<file path="config.mk">
export PLATFORM = asap7
export DESIGN_NAME = multicycle_control_fsm
export DESIGN_NICKNAME = d
export VERILOG_FILES = /design/src/rtl/mips_ctrl_defs_pkg.sv /design/src/rtl/ctrl_output_decode.sv /design/src/rtl/multicycle_control_fsm.sv
export SDC_FILE = /design/constraint.sdc
export NUM_CORES = 1
export LEC_CHECK = 0
export ABC_AREA = 1
export BUFFER_PORTS_ARGS = -buffer_cell BUFx4_ASAP7_75t_R
export CAP_MARGIN = 20
export CORE_MARGIN = 1
export CORE_UTILIZATION = 40
export CORNER = WC
export CTS_CLUSTER_DIAMETER = 5
export DETAILED_ROUTE_END_ITERATION = 10
export HOLD_SLACK_MARGIN = 5.0
export PLACE_DENSITY_LB_ADDON = 0.12
export SYNTH_ARGS = -nofsm -noshare
export SYNTH_HDL_FRONTEND = slang
export SYNTH_HIERARCHICAL = 1
export SYNTH_MINIMUM_KEEP_SIZE = 0
export SYNTH_SLANG_ARGS = --single-unit
</file>
<file path="constraint.sdc">
# times in ps, capacitances in fF
create_clock -name clk -period 440 [get_ports clk]
set_clock_uncertainty 10 [all_clocks]
set_input_delay 66 -clock clk [delete_from_list [all_inputs] [get_ports clk]]
set_output_delay 66 -clock clk [all_outputs]
set_load 1 [all_outputs]
</file>
<file path="src/rtl/mips_ctrl_defs_pkg.sv">
// rtl/mips_ctrl_defs_pkg.sv - shared encodings for the multicycle MIPS control unit
package mips_ctrl_defs;

  typedef enum logic [3:0] {
    FETCH     = 4'd0,
    DECODE    = 4'd1,
    MEM_ADDR  = 4'd2,
    MEM_READ  = 4'd3,
    MEM_WB    = 4'd4,
    MEM_WRITE = 4'd5,
    R_EXEC    = 4'd6,
    R_WB      = 4'd7,
    BRANCH    = 4'd8,
    JUMP      = 4'd9,
    I_EXEC    = 4'd10,
    I_WB      = 4'd11
  } state_t;

  localparam logic [5:0] OP_RTYPE = 6'b000000;
  localparam logic [5:0] OP_LW    = 6'b100011;
  localparam logic [5:0] OP_SW    = 6'b101011;
  localparam logic [5:0] OP_BEQ   = 6'b000100;
  localparam logic [5:0] OP_J     = 6'b000010;
  localparam logic [5:0] OP_ADDI  = 6'b001000;
  localparam logic [5:0] OP_ANDI  = 6'b001100;
  localparam logic [5:0] OP_ORI   = 6'b001101;
  localparam logic [5:0] OP_SLTI  = 6'b001010;

  // ALUOp codes are also consumed by the ALU control decoder
  localparam logic [2:0] ALUOP_ADD   = 3'b000;
  localparam logic [2:0] ALUOP_SUB   = 3'b001;
  localparam logic [2:0] ALUOP_RTYPE = 3'b010;
  localparam logic [2:0] ALUOP_OR    = 3'b011;
  localparam logic [2:0] ALUOP_AND   = 3'b100;
  localparam logic [2:0] ALUOP_SLT   = 3'b101;

  localparam logic [1:0] SRCB_B      = 2'b00;
  localparam logic [1:0] SRCB_4      = 2'b01;
  localparam logic [1:0] SRCB_IMM    = 2'b10;
  localparam logic [1:0] SRCB_IMM_SH = 2'b11;

  localparam logic [1:0] PCSRC_ALU    = 2'b00;
  localparam logic [1:0] PCSRC_ALUOUT = 2'b01;
  localparam logic [1:0] PCSRC_JUMP   = 2'b10;

  typedef struct packed {
    logic       pc_write;
    logic       pc_write_cond;
    logic       iord;
    logic       mem_read;
    logic       mem_write;
    logic       ir_write;
    logic       mem_to_reg;
    logic       reg_dst;
    logic       reg_write;
    logic       alu_src_a;
    logic [1:0] alu_src_b;
    logic [2:0] alu_op;
    logic [1:0] pc_source;
    logic       illegal_op;
  } ctrl_t;

  function automatic logic is_legal_op(input logic [5:0] op);
    case (op)
      OP_RTYPE, OP_LW, OP_SW, OP_BEQ, OP_J,
      OP_ADDI, OP_ANDI, OP_ORI, OP_SLTI: is_legal_op = 1'b1;
      default:                           is_legal_op = 1'b0;
    endcase
  endfunction

  function automatic logic [2:0] imm_alu_op(input logic [5:0] op);
    case (op)
      OP_ANDI: imm_alu_op = ALUOP_AND;
      OP_ORI:  imm_alu_op = ALUOP_OR;
      OP_SLTI: imm_alu_op = ALUOP_SLT;
      default: imm_alu_op = ALUOP_ADD;
    endcase
  endfunction

endpackage

</file>
<file path="src/rtl/ctrl_output_decode.sv">
// rtl/ctrl_output_decode.sv - maps (state, Op, mem_ready) onto datapath controls
module ctrl_output_decode
  import mips_ctrl_defs::*;
(
  input  state_t     state,
  input  logic [5:0] op,
  input  logic       mem_ready,
  output ctrl_t      ctrl
);

  always_comb begin
    ctrl = '0;
    case (state)
      FETCH: begin
        ctrl.mem_read  = 1'b1;
        ctrl.alu_src_b = SRCB_4;
        ctrl.alu_op    = ALUOP_ADD;
        ctrl.pc_source = PCSRC_ALU;
        // IR and PC only latch once the fetch data is actually present
        ctrl.ir_write  = mem_ready;
        ctrl.pc_write  = mem_ready;
      end
      DECODE: begin
        ctrl.alu_src_b  = SRCB_IMM_SH;
        ctrl.alu_op     = ALUOP_ADD;
        ctrl.illegal_op = !is_legal_op(op);
      end
      MEM_ADDR: begin
        ctrl.alu_src_a = 1'b1;
        ctrl.alu_src_b = SRCB_IMM;
        ctrl.alu_op    = ALUOP_ADD;
      end
      MEM_READ: begin
        ctrl.mem_read = 1'b1;
        ctrl.iord     = 1'b1;
      end
      MEM_WB: begin
        ctrl.reg_write  = 1'b1;
        ctrl.mem_to_reg = 1'b1;
      end
      MEM_WRITE: begin
        ctrl.mem_write = 1'b1;
        ctrl.iord      = 1'b1;
      end
      R_EXEC: begin
        ctrl.alu_src_a = 1'b1;
        ctrl.alu_src_b = SRCB_B;
        ctrl.alu_op    = ALUOP_RTYPE;
      end
      R_WB: begin
        ctrl.reg_write = 1'b1;
        ctrl.reg_dst   = 1'b1;
      end
      BRANCH: begin
        ctrl.alu_src_a     = 1'b1;
        ctrl.alu_src_b     = SRCB_B;
        ctrl.alu_op        = ALUOP_SUB;
        ctrl.pc_write_cond = 1'b1;
        ctrl.pc_source     = PCSRC_ALUOUT;
      end
      JUMP: begin
        ctrl.pc_write  = 1'b1;
        ctrl.pc_source = PCSRC_JUMP;
      end
      I_EXEC: begin
        ctrl.alu_src_a = 1'b1;
        ctrl.alu_src_b = SRCB_IMM;
        ctrl.alu_op    = imm_alu_op(op);
      end
      I_WB: begin
        ctrl.reg_write = 1'b1;
      end
      default: ctrl = '0;
    endcase
  end

endmodule

</file>
<file path="src/rtl/multicycle_control_fsm.sv">
// rtl/multicycle_control_fsm.sv - multicycle MIPS main control: state register and retire counter
module multicycle_control_fsm
  import mips_ctrl_defs::*;
#(
  parameter int CNT_W = 32
) (
  input  logic             clk,
  input  logic             rst,
  input  logic [5:0]       Op,
  input  logic [5:0]       Func,
  input  logic             nop_instr,
  input  logic             mem_ready,
  input  logic             Zero,
  output logic             PCWrite,
  output logic             PCWriteCond,
  output logic             IorD,
  output logic             MemRead,
  output logic             MemWrite,
  output logic             IRWrite,
  output logic             MemtoReg,
  output logic             RegDst,
  output logic             RegWrite,
  output logic             ALUSrcA,
  output logic [1:0]       ALUSrcB,
  output logic [2:0]       ALUOp,
  output logic [1:0]       PCSource,
  output logic             illegal_op,
  output logic [3:0]       state_dbg,
  output logic [CNT_W-1:0] instr_count
);

  state_t state;
  ctrl_t  ctrl_dec;
  ctrl_t  ctrl;

  // Func is resolved by the ALU control decoder and Zero by the PC write logic
  logic unused_inputs;
  assign unused_inputs = ^{Func, Zero};

  ctrl_output_decode u_decode (
    .state     (state),
    .op        (Op),
    .mem_ready (mem_ready),
    .ctrl      (ctrl_dec)
  );

  assign ctrl = rst ? '0 : ctrl_dec;

  assign PCWrite     = ctrl.pc_write;
  assign PCWriteCond = ctrl.pc_write_cond;
  assign IorD        = ctrl.iord;
  assign MemRead     = ctrl.mem_read;
  assign MemWrite    = ctrl.mem_write;
  assign IRWrite     = ctrl.ir_write;
  assign MemtoReg    = ctrl.mem_to_reg;
  assign RegDst      = ctrl.reg_dst;
  assign RegWrite    = ctrl.reg_write;
  assign ALUSrcA     = ctrl.alu_src_a;
  assign ALUSrcB     = ctrl.alu_src_b;
  assign ALUOp       = ctrl.alu_op;
  assign PCSource    = ctrl.pc_source;
  assign illegal_op  = ctrl.illegal_op;
  assign state_dbg   = state;

  always_ff @(posedge clk) begin
    if (rst) begin
      state       <= FETCH;
      instr_count <= '0;
    end else begin
      case (state)
        FETCH: if (mem_ready) state <= DECODE;
        DECODE: begin
          case (Op)
            OP_RTYPE: begin
              if (nop_instr) begin
                state       <= FETCH;
                instr_count <= instr_count + CNT_W'(1);
              end else begin
                state <= R_EXEC;
              end
            end
            OP_LW, OP_SW:                        state <= MEM_ADDR;
            OP_BEQ:                              state <= BRANCH;
            OP_J:                                state <= JUMP;
            OP_ADDI, OP_ANDI, OP_ORI, OP_SLTI:   state <= I_EXEC;
            default:                             state <= FETCH;
          endcase
        end
        MEM_ADDR: state <= (Op == OP_SW) ? MEM_WRITE : MEM_READ;
        MEM_READ: if (mem_ready) state <= MEM_WB;
        MEM_WRITE: begin
          if (mem_ready) begin
            state       <= FETCH;
            instr_count <= instr_count + CNT_W'(1);
          end
        end
        R_EXEC: state <= R_WB;
        I_EXEC: state <= I_WB;
        MEM_WB, R_WB, BRANCH, JUMP, I_WB: begin
          state       <= FETCH;
          instr_count <= instr_count + CNT_W'(1);
        end
        default: state <= FETCH;
      endcase
    end
  end

endmodule

</file>
* After elaboration in Yosys (flattened, before gate mapping)
Index checks and enable logic that the tools add are counted.
Cells by class: add/sub/neg operators 1, equal/unequal tests 24, mux-type cells 28, reduce and logical (&&, ||, !) cells 14
Operators by type and width (count):
- 32-bit two-way mux | 3
- 32-bit case mux with 3 select lines | 1
- 32-bit by 1-bit adder with 32-bit output, second input constant | 1
- 5-bit case mux with 6 select lines | 1
- 4-bit case mux with 7 select lines | 1
- 6-bit by 4-bit equality test with 1-bit output, second input constant | 4
- 4-bit case mux with 5 select lines | 1
- 18-bit two-way mux | 1
- 4-bit by 3-bit equality test with 1-bit output, second input constant | 4
- 4-bit equality test, second input constant | 4
- 6-bit equality test, second input constant | 2
- 1-bit two-way mux | 12
- 4-bit two-way mux | 3
- 2-bit != test, second input constant | 5
- 3-bit case mux with 3 select lines | 1
- 9-bit OR reduction | 1
- 4-bit by 2-bit equality test with 1-bit output, second input constant | 2
- 4-bit OR reduction | 2
- 6-bit by 2-bit equality test with 1-bit output, second input constant | 1
- 6-bit by 3-bit equality test with 1-bit output, second input constant | 1
- 6-bit logical NOT | 1
- 3-bit two-way mux | 2
- 2-bit OR reduction | 3
- 5-bit OR reduction | 1
- other kinds (9) | 9
Storage, ports and cells: register bits 36, input bits 17, output and inout bits 54

* Depth between registers and ports, before layout
Gate-level depths: netlist (run 1).
depth after elaboration 7, depth in mapped cells 10

* Hierarchy
Netlist (run 1), hierarchy kept.
Modules (own cells, without submodules):
- multicycle_control_fsm | instances 1, cells each 411, area each 45.256 µm², sequential area each 10.498 µm²
- ctrl_output_decode | instances 1, cells each 57, area each 5.876 µm², sequential area each 0.000 µm²

* Worst setup path after synthesis (run 1)
OpenSTA, ideal clock, no wires.
path type register to register, start reg state[1] (netlist: state_dbg[1]), end reg instr_count[0], library setup time 29.2 ps, arrival time 413.8 ps, setup slack -13.0 ps, cell stages (with the launch flop) 10, path buffers 1, period minus slack after synthesis 453.0 ps, cell sequence DFFHQNx1 -> INVx4 -> NOR2x1 -> NAND2x1 -> OAI21x1 -> NAND2x2 -> NOR2x2 -> BUFx6f -> NAND2x2 -> AND3x2
Between the ends: longest elaborated chain between the ends 4, elaborated cells between the ends (all ways) 14
Ends and longest elaborated chain:
- start: declaration | RTL line multicycle_control_fsm.sv:32 | state_t state;
- start signal: assignment | RTL line multicycle_control_fsm.sv:89 | MEM_ADDR: state <= (Op == OP_SW) ? MEM_WRITE : MEM_READ;
- 4-bit by 3-bit equality test with 1-bit output or 4-bit equality test (tied branches) | RTL line multicycle_control_fsm.sv:70 | case (state)
- 5-bit OR reduction | RTL line multicycle_control_fsm.sv:70
- 3-bit nonzero test (no source line)
- 4-bit AND reduction (no source line)
- end signal: assignment | RTL line multicycle_control_fsm.sv:77 | instr_count <= instr_count + CNT_W'(1);
- end signal: assignment | RTL line multicycle_control_fsm.sv:94 | instr_count <= instr_count + CNT_W'(1);
- end signal: assignment | RTL line multicycle_control_fsm.sv:101 | instr_count <= instr_count + CNT_W'(1);
- end: declaration | RTL line multicycle_control_fsm.sv:29 | output logic [CNT_W-1:0] instr_count
Parallel ways exist; a longest one is shown, timed or not. A chain may end at the register's enable or synchronous reset.

==> results of run 1 <==
## synthesized netlist by cell type, drive strengths merged
cell type	instances	share of area, %
OR5	1	0.23
AND4	3	0.60
OR3	3	0.51
OA21	12	2.4
OR4	2	0.40
DFFHQN	36	21
BUF	11	2.2
AOI211	1	0.34
OAI21	21	4.8
XNOR2	1	0.31
AND3	8	1.6
AO21	14	2.5
NAND2	85	16
AND2	39	7.0
OR2	1	0.17
AND5	1	0.23
AOI21	35	8.0
NAND3	8	2.8
NOR3	12	3.8
INV	74	6.9
XOR2	11	3.5
NOR2	89	16
## timing repair
action	CTS	global route
gates cloned	5	0
pin swaps	11	15
setup buffers	13	14
setup endpoints to repair	39	53
gates resized for setup	55	26
## power by group through the flow
stage / registers, mW / clock network, mW / logic (mW)
CTS: 0.0891 / 0.0729 / 0.345
floorplan: 0.0966 / 0 / 0.196
global route: 0.0893 / 0.0751 / 0.417
global placement: 0.0942 / 0 / 0.267
detailed placement: 0.0943 / 0 / 0.267
finish: 0.0891 / 0.0715 / 0.401
## sequential cells by signal, summed over array words and instances, names as in the netlist
register     count
instr_count     32
state_dbg        4
## final cells by class
| type | instances | area [um^2] |
|---|---|---|
| clock buffer | 7 | 1.152 |
| inverter | 74 | 3.660 |
| multi-input combinational | 348 | 36.76 |
| tap | 82 | 2.391 |
| timing repair inverter | 1 | 0.08748 |
| sequential | 36 | 10.50 |
| clock inverter | 1 | 0.07290 |
| timing repair buffer | 136 | 14.29 |
| fill | 688 | 55.43 |
## through the flow
stage          hold slack (ps)  setup WS (ps)  std cells
6_report                 50.75         -47.66        685
5_1_grt                  51.57         -63.55        685
4_1_cts                  49.72         -53.16        672
3_5_place_dp             77.69         -14.48        646
3_3_place_gp             76.46         -12.94        646
2_1_floorplan            72.26         -10.60        468
## cell usage in the layout (no fill, tap or decap), types with 7 or more instances in the layout
cell / netlist / layout
NOR2x1: 84 / 82
AND2x2: 37 / 34
OA21x2: 12 / 12
NAND2x1: 76 / 70
BUFx4: 0 / 55
AOI21x1: 35 / 35
NAND3x1: 7 / 7
INVx1: 63 / 60
OAI21x1: 21 / 21
DFFHQNx1: 36 / 36
NOR2x2: 5 / 8
AO21x1: 12 / 12
BUFx6f: 4 / 31
NOR3x1: 12 / 12
XOR2x2: 11 / 11
BUFx2: 6 / 40
NAND2x2: 9 / 15
BUFx3: 0 / 10
## worst max-delay path, stage by stage (launching register included)
cell	delay (ps)
DFFHQNx1	96
INVx3	19
BUFx6f	32
NOR2x2	24
NAND2x2	28
INVx4	18
NAND3x2	34
NAND2x2	16
AND2x2	32
BUFx6f	26
## how the worst max path moves through the flow
stage	end	depth (start not counted)
after floorplan	instr_count[11]	9
after global placement	instr_count[10]	8
after detailed placement	instr_count[12]	8
after CTS	ALUOp[2]	9
after global routing	ALUOp[1]	9
final	ALUOp[2]	9
## logic make-up after synthesis
group	count (synthesis)	synth area share [%]
simple gates	252	48.62
buf+inv	85	9.125
compound gates	83	17.96
flops	36	20.53
xor+xnor	12	3.764
## layer usage
layer / track usage [%] / part of all wire (%) / vias up
M1: - / - / 1717
M2: 16.93 / 40 / 2146
M3: 16.82 / 51 / 144
M4: 2.573 / 6.9 / 35
M5: 2.157 / 2.3 / 0
M6: 0 / 0 / 0
M7: 0 / 0 / -
==> results.sh, run 1 <==
export IMPL_routed_wl_um=1138
export IMPL_slew_headroom_pct=41.45
export IMPL_diodes=0
export IMPL_crit_type="register to output pin"
export IMPL_drv_cap=0
export IMPL_rows=41
export IMPL_tightest_slew_ps=187.4
export IMPL_ys_warn_count=33
export IMPL_die_w_um=13.31
export IMPL_wl_m2_um=451
export IMPL_synthCells=468
export IMPL_die_area_um2=177.1
export IMPL_start_kind="register"
export IMPL_clkSinkCount=36
export IMPL_drcViolationCount=0
export IMPL_min_from="rst"
export IMPL_holdPathEnd="instr_count[17]"
export IMPL_comb_power_share_pct=71.4
export IMPL_crit_fanout=5
export IMPL_clk_latency_ps=84
export IMPL_routed_wl_m4_um=78
export IMPL_max_vdd_ir_drop_uv=4876
export IMPL_grt_overflow_total=0
export IMPL_power_internal_uw=332.4
export IMPL_ys_seq_area_share_pct=20.53
export IMPL_crit_path_start="state_dbg[2]"
export IMPL_endpoint_kind="output pin"
export IMPL_seqPwrFrac_pct=15.9
export IMPL_finalHoldViolations=0
export IMPL_htreeDepth=2
export IMPL_design_core_area_um2=124.3
export IMPL_hold_class="input pin to register"
export IMPL_status="finished, violations left"
export IMPL_p_leak_nw=1077
export IMPL_total_power_uw=561.6
export IMPL_viasPerCell=5.901
export IMPL_reg2reg_slack_ps=-45
export IMPL_post_drt_wl_per_cell_um=1.661
export IMPL_numPortBuffers=63
export IMPL_p_sw_share_pct=40.62
export IMPL_synth_seq_cells=36
export IMPL_fmaxAchievable_ghz=2.051
export IMPL_grt_pass1_wl_um=1822
export IMPL_r2r_cells=11
export IMPL_synthToLayoutAreaGrowth_pct=34.76
export IMPL_setup_viol=48
export IMPL_gp_congestion=0.5311
export IMPL_finalSetupTns_ps=-1547
export IMPL_grt_max_degree=26
export IMPL_yosysUniqueCellTypes=35
export IMPL_layout_drive_gt1_share_pct=41.63
export IMPL_power_density_nw_per_um2=8150
export IMPL_grt_usage_pct=7.932
export IMPL_cts_hold_buffers=0
export IMPL_io_pins=71
export IMPL_crit_required_ps=364
export IMPL_clk_path_buf_depth=2
export IMPL_final_nets=619
export IMPL_synth_area_per_cell_um2=0.1093
export IMPL_cts_buffers_inserted=5
export IMPL_fin_util_pct=55.42
export IMPL_worstPathArrival_ps=412
export IMPL_drv_slew=0
export IMPL_final_area_um2=68.91
export IMPL_r2r_end="instr_count[5]"
export IMPL_grt_pass1_vias=3951
export IMPL_p_switching_uw=228.1
export IMPL_fp_dieH_um=13.31
export IMPL_dr_wl_m3_um=582
export IMPL_clk_pin_slew_worst_paths_ps=37
export IMPL_power_share_clock_pct=12.7
export IMPL_hpwlAfterDp_um=869.6
export IMPL_violations="negative setup slack"
export IMPL_timing_final_crit_share_pct=110.8
export IMPL_vias=4042
export IMPL_fin_ws_ps=-47.66
export IMPL_drtPass1Iterations=3
export IMPL_place_area_um2=62.42
export IMPL_root_buffer="BUFx4"
export IMPL_finalCriticalPeriod_ps=487.7
export IMPL_drt_iter0_drc=34
export IMPL_cts_tree="done"
export IMPL_whs_path_depth=4
export IMPL_r2r_start="state_dbg[2]"
export IMPL_start_util_pct=41.12
export IMPL_rsz0062_at_grt="true"
export IMPL_syn_nets=485
export IMPL_netlist_area_um2=51.13
export IMPL_ant_nets=0
Note: power is estimated with default switching activity, not from simulation.
==> run 2: changes to the inputs <==
--- a/config.mk
+++ b/config.mk
@@ -6,13 +6,14 @@
 export NUM_CORES = 1
 export LEC_CHECK = 0
 export ABC_AREA = 1
-export BUFFER_PORTS_ARGS = -buffer_cell BUFx4_ASAP7_75t_R
 export CAP_MARGIN = 20
+export CORE_ASPECT_RATIO = 0.9
 export CORE_MARGIN = 1
 export CORE_UTILIZATION = 40
 export CORNER = WC
 export CTS_CLUSTER_DIAMETER = 5
 export DETAILED_ROUTE_END_ITERATION = 10
+export DONT_BUFFER_PORTS = 1
 export HOLD_SLACK_MARGIN = 5.0
 export PLACE_DENSITY_LB_ADDON = 0.12
 export SYNTH_ARGS = -nofsm -noshare
==> results.sh, run 2 (same netlist as run 1, synthesis figures left out) <==
export IMPL_fp_dieH_um=12.73
export IMPL_drtPass1Iterations=2
export IMPL_grt_usage_pct=7.845
export IMPL_dr_wl_m3_um=487
export IMPL_clkSinkCount=36
export IMPL_fmaxAchievable_ghz=2.150
export IMPL_final_cell_mix="82 x NOR2x1, 63 x NAND2x1, 61 x INVx1, 36 x BUFx2, 36 x DFFHQNx1"
export IMPL_setup_viol=37
export IMPL_routed_wl_um=1108
export IMPL_regMostFlops="instr_count"
export IMPL_grt_overflow_total=0
export IMPL_io_pins=71
export IMPL_hold_ws_ps=13.26
export IMPL_die_area_um2=177.1
export IMPL_clk_latency_ps=82
export IMPL_fin_ws_ps=-25.03
export IMPL_crit_fanout=8
export IMPL_power_density_nw_per_um2=8193
export IMPL_place_area_um2=55.24
export IMPL_finalSetupTns_ps=-483.5
export IMPL_dpl_cell_count=569
export IMPL_max_vdd_ir_drop_uv=3097
export IMPL_final_cells=602
export IMPL_timing_final_crit_share_pct=105.7
export IMPL_htreeDepth=2
export IMPL_clk_path_buf_depth=2
export IMPL_clk_pin_slew_worst_paths_ps=35
export IMPL_grt_pass1_vias=3605
export IMPL_gp_congestion=0.5454
export IMPL_r2r_cells=11
export IMPL_status="finished, violations left"
export IMPL_drt_iter0_drc=60
export IMPL_largest_reg_flops=32
export IMPL_finalHoldViolations=0
export IMPL_p_leak_nw=796.5
export IMPL_synthToLayoutAreaGrowth_pct=18.73
export IMPL_post_drt_wl_per_cell_um=1.841
export IMPL_viasPerCell=6.226
export IMPL_grt_max_degree=35
export IMPL_final_area_um2=60.71
export IMPL_reg2reg_slack_ps=-25
export IMPL_place_ws_ps=-18.33
export IMPL_total_power_uw=497.4
export IMPL_layout_commonest_cell="NOR2x1"
export IMPL_drv_cap=0
export IMPL_fin_util_pct=48.53
export IMPL_r2r_start="state_dbg[0]"
export IMPL_drcViolationCount=0
export IMPL_r2r_end="instr_count[27]"
export IMPL_grt_pass1_wl_um=1768
export IMPL_layout_drive_gt1_share_pct=33.97
export IMPL_top_layer="M5"
export IMPL_root_buffer="BUFx4"
export IMPL_crit_type="register to register"
export IMPL_worstPathArrival_ps=512
export IMPL_diodes=0
export IMPL_hold_class="input pin to register"
export IMPL_finalCriticalPeriod_ps=465.0
export IMPL_cts_buffers_inserted=5
export IMPL_vias=3748
export IMPL_drv_slew=0
export IMPL_rsz0062_at_grt="true"
export IMPL_endpoint_kind="register"
export IMPL_numPortBuffers=0
export IMPL_wl_m2_um=477
export IMPL_endpoint="instr_count[27]"
export IMPL_ant_nets=0
export IMPL_fillers=703
export IMPL_design_core_area_um2=125.1
export IMPL_final_nets=540
export IMPL_routed_wl_m4_um=101
export IMPL_rows=39
export IMPL_slew_headroom_pct=38.45
export IMPL_start_util_pct=40.87
export IMPL_hpwlAfterDp_um=853.8
export IMPL_cts_tree="done"
export IMPL_crit_path_start="state_dbg[0]"
export IMPL_die_w_um=13.92
export IMPL_tightest_slew_ps=197.0
export IMPL_crit_required_ps=487
export IMPL_start_kind="register"
export IMPL_violations="negative setup slack"
[run 2: changes by cell type in the layout (fill, tap and decap cells not counted), sizes merged]
cell and delta:
NOR2 -1, BUF -78
[run 2: area by class of cell]
type / count / area [um^2] / area share (%)
clock buffer: 8 / 0.7727 / 1.273
tap: 78 / 2.274 / 3.746
timing repair buffer: 57 / 6.007 / 9.894
sequential: 36 / 10.50 / 17.29
multi-input combinational: 347 / 37.14 / 61.17
inverter: 74 / 3.732 / 6.148
timing repair inverter: 2 / 0.2916 / 0.4803
[run 2: worst min path at each step]
stage                         from              end  slack [ps]  cells after the start
floorplan           instr_count[1]   instr_count[1]          72                      1
global placement               rst  instr_count[16]          52                      1
detailed placement             rst  instr_count[16]          52                      1
CTS                          Op[3]     state_dbg[3]          12                      4
global route                 Op[3]     state_dbg[3]          11                      4
finish                       Op[3]     state_dbg[3]          13                      4
[run 2: critical path: stages, from the launching register on]
cell and delay [ps]:
DFFHQNx1 99, INVx3 23, BUFx2 39, NAND2x2 19, OR3x1 56, NAND2x2 26
NOR2x2 40, BUFx6f 42, INVx8 20, BUFx12f 29, NAND2x1 13, AOI21x1 19
[run 2: power breakdown]
group | internal (mW) | switching (mW) | leakage (nW)
Combinational | 0.166 | 0.193 | 693
Sequential | 0.0852 | 0.00347 | 91.3
Clock | 0.0227 | 0.0266 | 12.0
Total | 0.274 | 0.223 | 797
[run 2: timing repair]
item / CTS / global route
hold buffers: 2 / 0
cloned: 2 / 1
endpoints found under the hold margin: 21 / 0
pin swaps: 12 / 10
resized for setup: 31 / 30
endpoints found under the setup margin: 31 / 46
setup buffers: 16 / 4
[run 2: layer usage]
| metal | GRT usage (%) | vias to the layer above |
|---|---|---|
| M7 | 0 | - |
| M6 | 0 | 0 |
| M5 | 1.968 | 0 |
| M4 | 3.290 | 40 |
| M3 | 14.54 | 170 |
| M2 | 18.64 | 1980 |
| M1 | - | 1558 |
==> run 3: changes to the inputs <==
--- a/config.mk
+++ b/config.mk
@@ -6,6 +6,7 @@
 export NUM_CORES = 1
 export LEC_CHECK = 0
 export ABC_AREA = 1
+export BUFFER_PORTS_ARGS = -buffer_cell BUFx4_ASAP7_75t_R
 export CAP_MARGIN = 20
 export CORE_ASPECT_RATIO = 0.9
 export CORE_MARGIN = 1
@@ -13,7 +14,6 @@
 export CORNER = WC
 export CTS_CLUSTER_DIAMETER = 5
 export DETAILED_ROUTE_END_ITERATION = 10
-export DONT_BUFFER_PORTS = 1
 export HOLD_SLACK_MARGIN = 5.0
 export PLACE_DENSITY_LB_ADDON = 0.12
 export SYNTH_ARGS = -nofsm -noshare
==> constraint.sdc (replaced) <==
# times in ps, capacitances in fF
create_clock -name clk -period 390 [get_ports clk]
set_clock_uncertainty 10 [all_clocks]
set_input_delay 58.5 -clock clk [delete_from_list [all_inputs] [get_ports clk]]
set_output_delay 58.5 -clock clk [all_outputs]
set_load 1 [all_outputs]
==> results.sh, run 3 (same netlist as run 1, synthesis figures left out) <==
export IMPL_rows=39
export IMPL_p_leak_nw=1165
export IMPL_power_density_nw_per_um2=8839
export IMPL_final_nets=662
export IMPL_clkSinkCount=36
export IMPL_r2r_end="instr_count[4]"
export IMPL_routed_wl_um=1146
export IMPL_setup_viol=55
export IMPL_drv_cap=0
export IMPL_gp_congestion=0.5705
export IMPL_max_stage_delay_ps=85
export IMPL_diodes=0
export IMPL_fmaxAchievable_ghz=2.055
export IMPL_root_buffer="BUFx4"
export IMPL_largest_reg_flops=32
export IMPL_violations="negative setup slack"
export IMPL_holdPathEnd="state_dbg[3]"
export IMPL_grt_pass1_vias=4235
export IMPL_synthToLayoutAreaGrowth_pct=43.09
export IMPL_min_from="rst"
export IMPL_post_drt_wl_per_cell_um=1.583
export IMPL_grt_pass1_wl_um=1914
export IMPL_die_area_um2=177.1
export IMPL_reg2reg_slack_ps=-77
export IMPL_start_util_pct=40.87
export IMPL_rsz0062_at_grt="true"
export IMPL_crit_type="register to output pin"
export IMPL_final_cell_mix="82 x NOR2x1, 79 x BUFx2, 60 x INVx1, 59 x BUFx4, 52 x NAND2x1"
export IMPL_total_power_uw=646.7
export IMPL_critPathBufInv=6
export IMPL_drcViolationCount=0
export IMPL_regMostFlops="instr_count"
export IMPL_vias=4221
export IMPL_cp_common_cell="BUFx6f"
export IMPL_clk_latency_ps=81
export IMPL_fp_dieH_um=12.73
export IMPL_slew_headroom_pct=40.94
export IMPL_layout_commonest_cell="NOR2x1"
export IMPL_r2r_start="state_dbg[2]"
export IMPL_grt_usage_pct=8.212
export IMPL_max_vdd_ir_drop_uv=3392
export IMPL_drt_iter0_drc=56
export IMPL_cts_hold_buffers=0
export IMPL_status="finished, violations left"
export IMPL_finalHoldViolations=0
export IMPL_io_pins=71
export IMPL_cp_top_family="buffers and inverters"
export IMPL_crit_required_ps=322
export IMPL_crit_fanout=4
export IMPL_grt_max_degree=22
export IMPL_clk_path_buf_depth=2
export IMPL_path_cells="BUFx6f > INVx5 > BUFx6f > INVx5 > NOR2x2 > NAND2x2 > INVx4 > NAND3x2 > NAND2x2 > AND2x2 > BUFx6f"
export IMPL_fin_util_pct=58.48
export IMPL_tightest_slew_ps=189.0
export IMPL_clk_pin_slew_worst_paths_ps=36
export IMPL_cts_tree="done"
export IMPL_htreeDepth=2
export IMPL_ant_nets=0
export IMPL_layout_drive_gt1_share_pct=48.30
export IMPL_numPortBuffers=63
export IMPL_viasPerCell=5.830
export IMPL_timing_final_crit_share_pct=124.7
export IMPL_slowest_stage="DFFHQNx1"
export IMPL_drv_slew=0
export IMPL_design_core_area_um2=125.1
export IMPL_drtPass1Iterations=3
export IMPL_cts_buffers_inserted=5
export IMPL_hold_class="input pin to register"
export IMPL_grt_overflow_total=0
export IMPL_r2r_cells=10
export IMPL_hpwlAfterDp_um=933.9
export IMPL_whs_path_depth=4
export IMPL_endpoint_kind="output pin"
export IMPL_finalSetupTns_ps=-3733
export IMPL_fin_ws_ps=-96.51
export IMPL_die_w_um=13.92
export IMPL_finalCriticalPeriod_ps=486.5
export IMPL_worstPathArrival_ps=418
export IMPL_start_kind="register"
==> run 3: cell count changes in the layout (fill, tap and decap cells not counted) <==
cell,change
BUFx3,+7
INVx1,-1
BUFx4f,+1
NAND2x2,+11
INVx2,+1
NAND2x1,-11
INVx4,+1
INVx8,-3
BUFx2,+43
BUFx4,+54
BUFx6f,+19
==> run 3: area by class of cell <==
class                      count  area [um^2]
clock buffer                   8       0.7727
fill                         717        51.93
inverter                      74        3.689
multi-input combinational    347        37.78
sequential                    36        10.50
tap                           78        2.274
timing repair buffer         181        18.15
==> run 3: timing repair <==
| action | in CTS | in global routing |
|---|---|---|
| gates cloned | 1 | 0 |
| gates resized for setup | 78 | 19 |
| endpoints found under the setup margin | 56 | 55 |
| setup buffers | 16 | 4 |
| pin swaps | 34 | 16 |
==> run 3: metrics by stage <==
stage	hold WS, ps	instance area, um^2	instances	worst slack, ps
3_5_place_dp	95.24	67.17	696	-62.37
6_report	51.35	73.16	724	-96.51
2_1_floorplan	65.02	51.15	468	-60.60
5_1_grt	52.06	73.16	724	-114.3
4_1_cts	50.64	72.20	721	-101.2
3_3_place_gp	94.75	67.17	696	-53.54
==> run 3: routing by layer <==
layer	track usage, %	vias up	wire length [um]	part of all wire [%]
M3	16.30	136	531	46
M6	0	0	0	0
M7	0	-	0	0
M2	19.26	2248	517	45
M4	2.887	35	73	6.4
M1	-	1802	-	-
M5	1.476	0	23	2.0
==> run 3: power breakdown <==
part,internal [mW],switching (mW)
logic,0.255,0.235
registers,0.0961,0.00397
clock network,0.0256,0.0301
total,0.377,0.269
==> run 3: worst register-to-register path: stages (launching register included) <==
cell	delay, ps
DFFHQNx1	96
BUFx3	44
BUFx6f	26
XNOR2x2	53
OAI21x1	28
NAND2x2	22
NOR2x2	42
INVx4	39
BUFx6f	39
OA21x2	37
NOR2x1	14
==> run 3: worst max path at each step <==
| stage | slack [ps] | startpoint | depth (start not counted) | to |
|---|---|---|---|---|
| 6_report | -97 | state_dbg[1] | 11 | ALUOp[2] |
| 5_1_grt | -114 | state_dbg[1] | 11 | ALUOp[2] |
| 4_1_cts | -101 | state_dbg[1] | 11 | ALUOp[2] |
| 3_5_place_dp | -62 | state_dbg[2] | 9 | instr_count[30] |
| 3_3_place_gp | -54 | state_dbg[2] | 9 | instr_count[26] |
| 2_1_floorplan | -61 | state_dbg[0] | 9 | instr_count[11] |
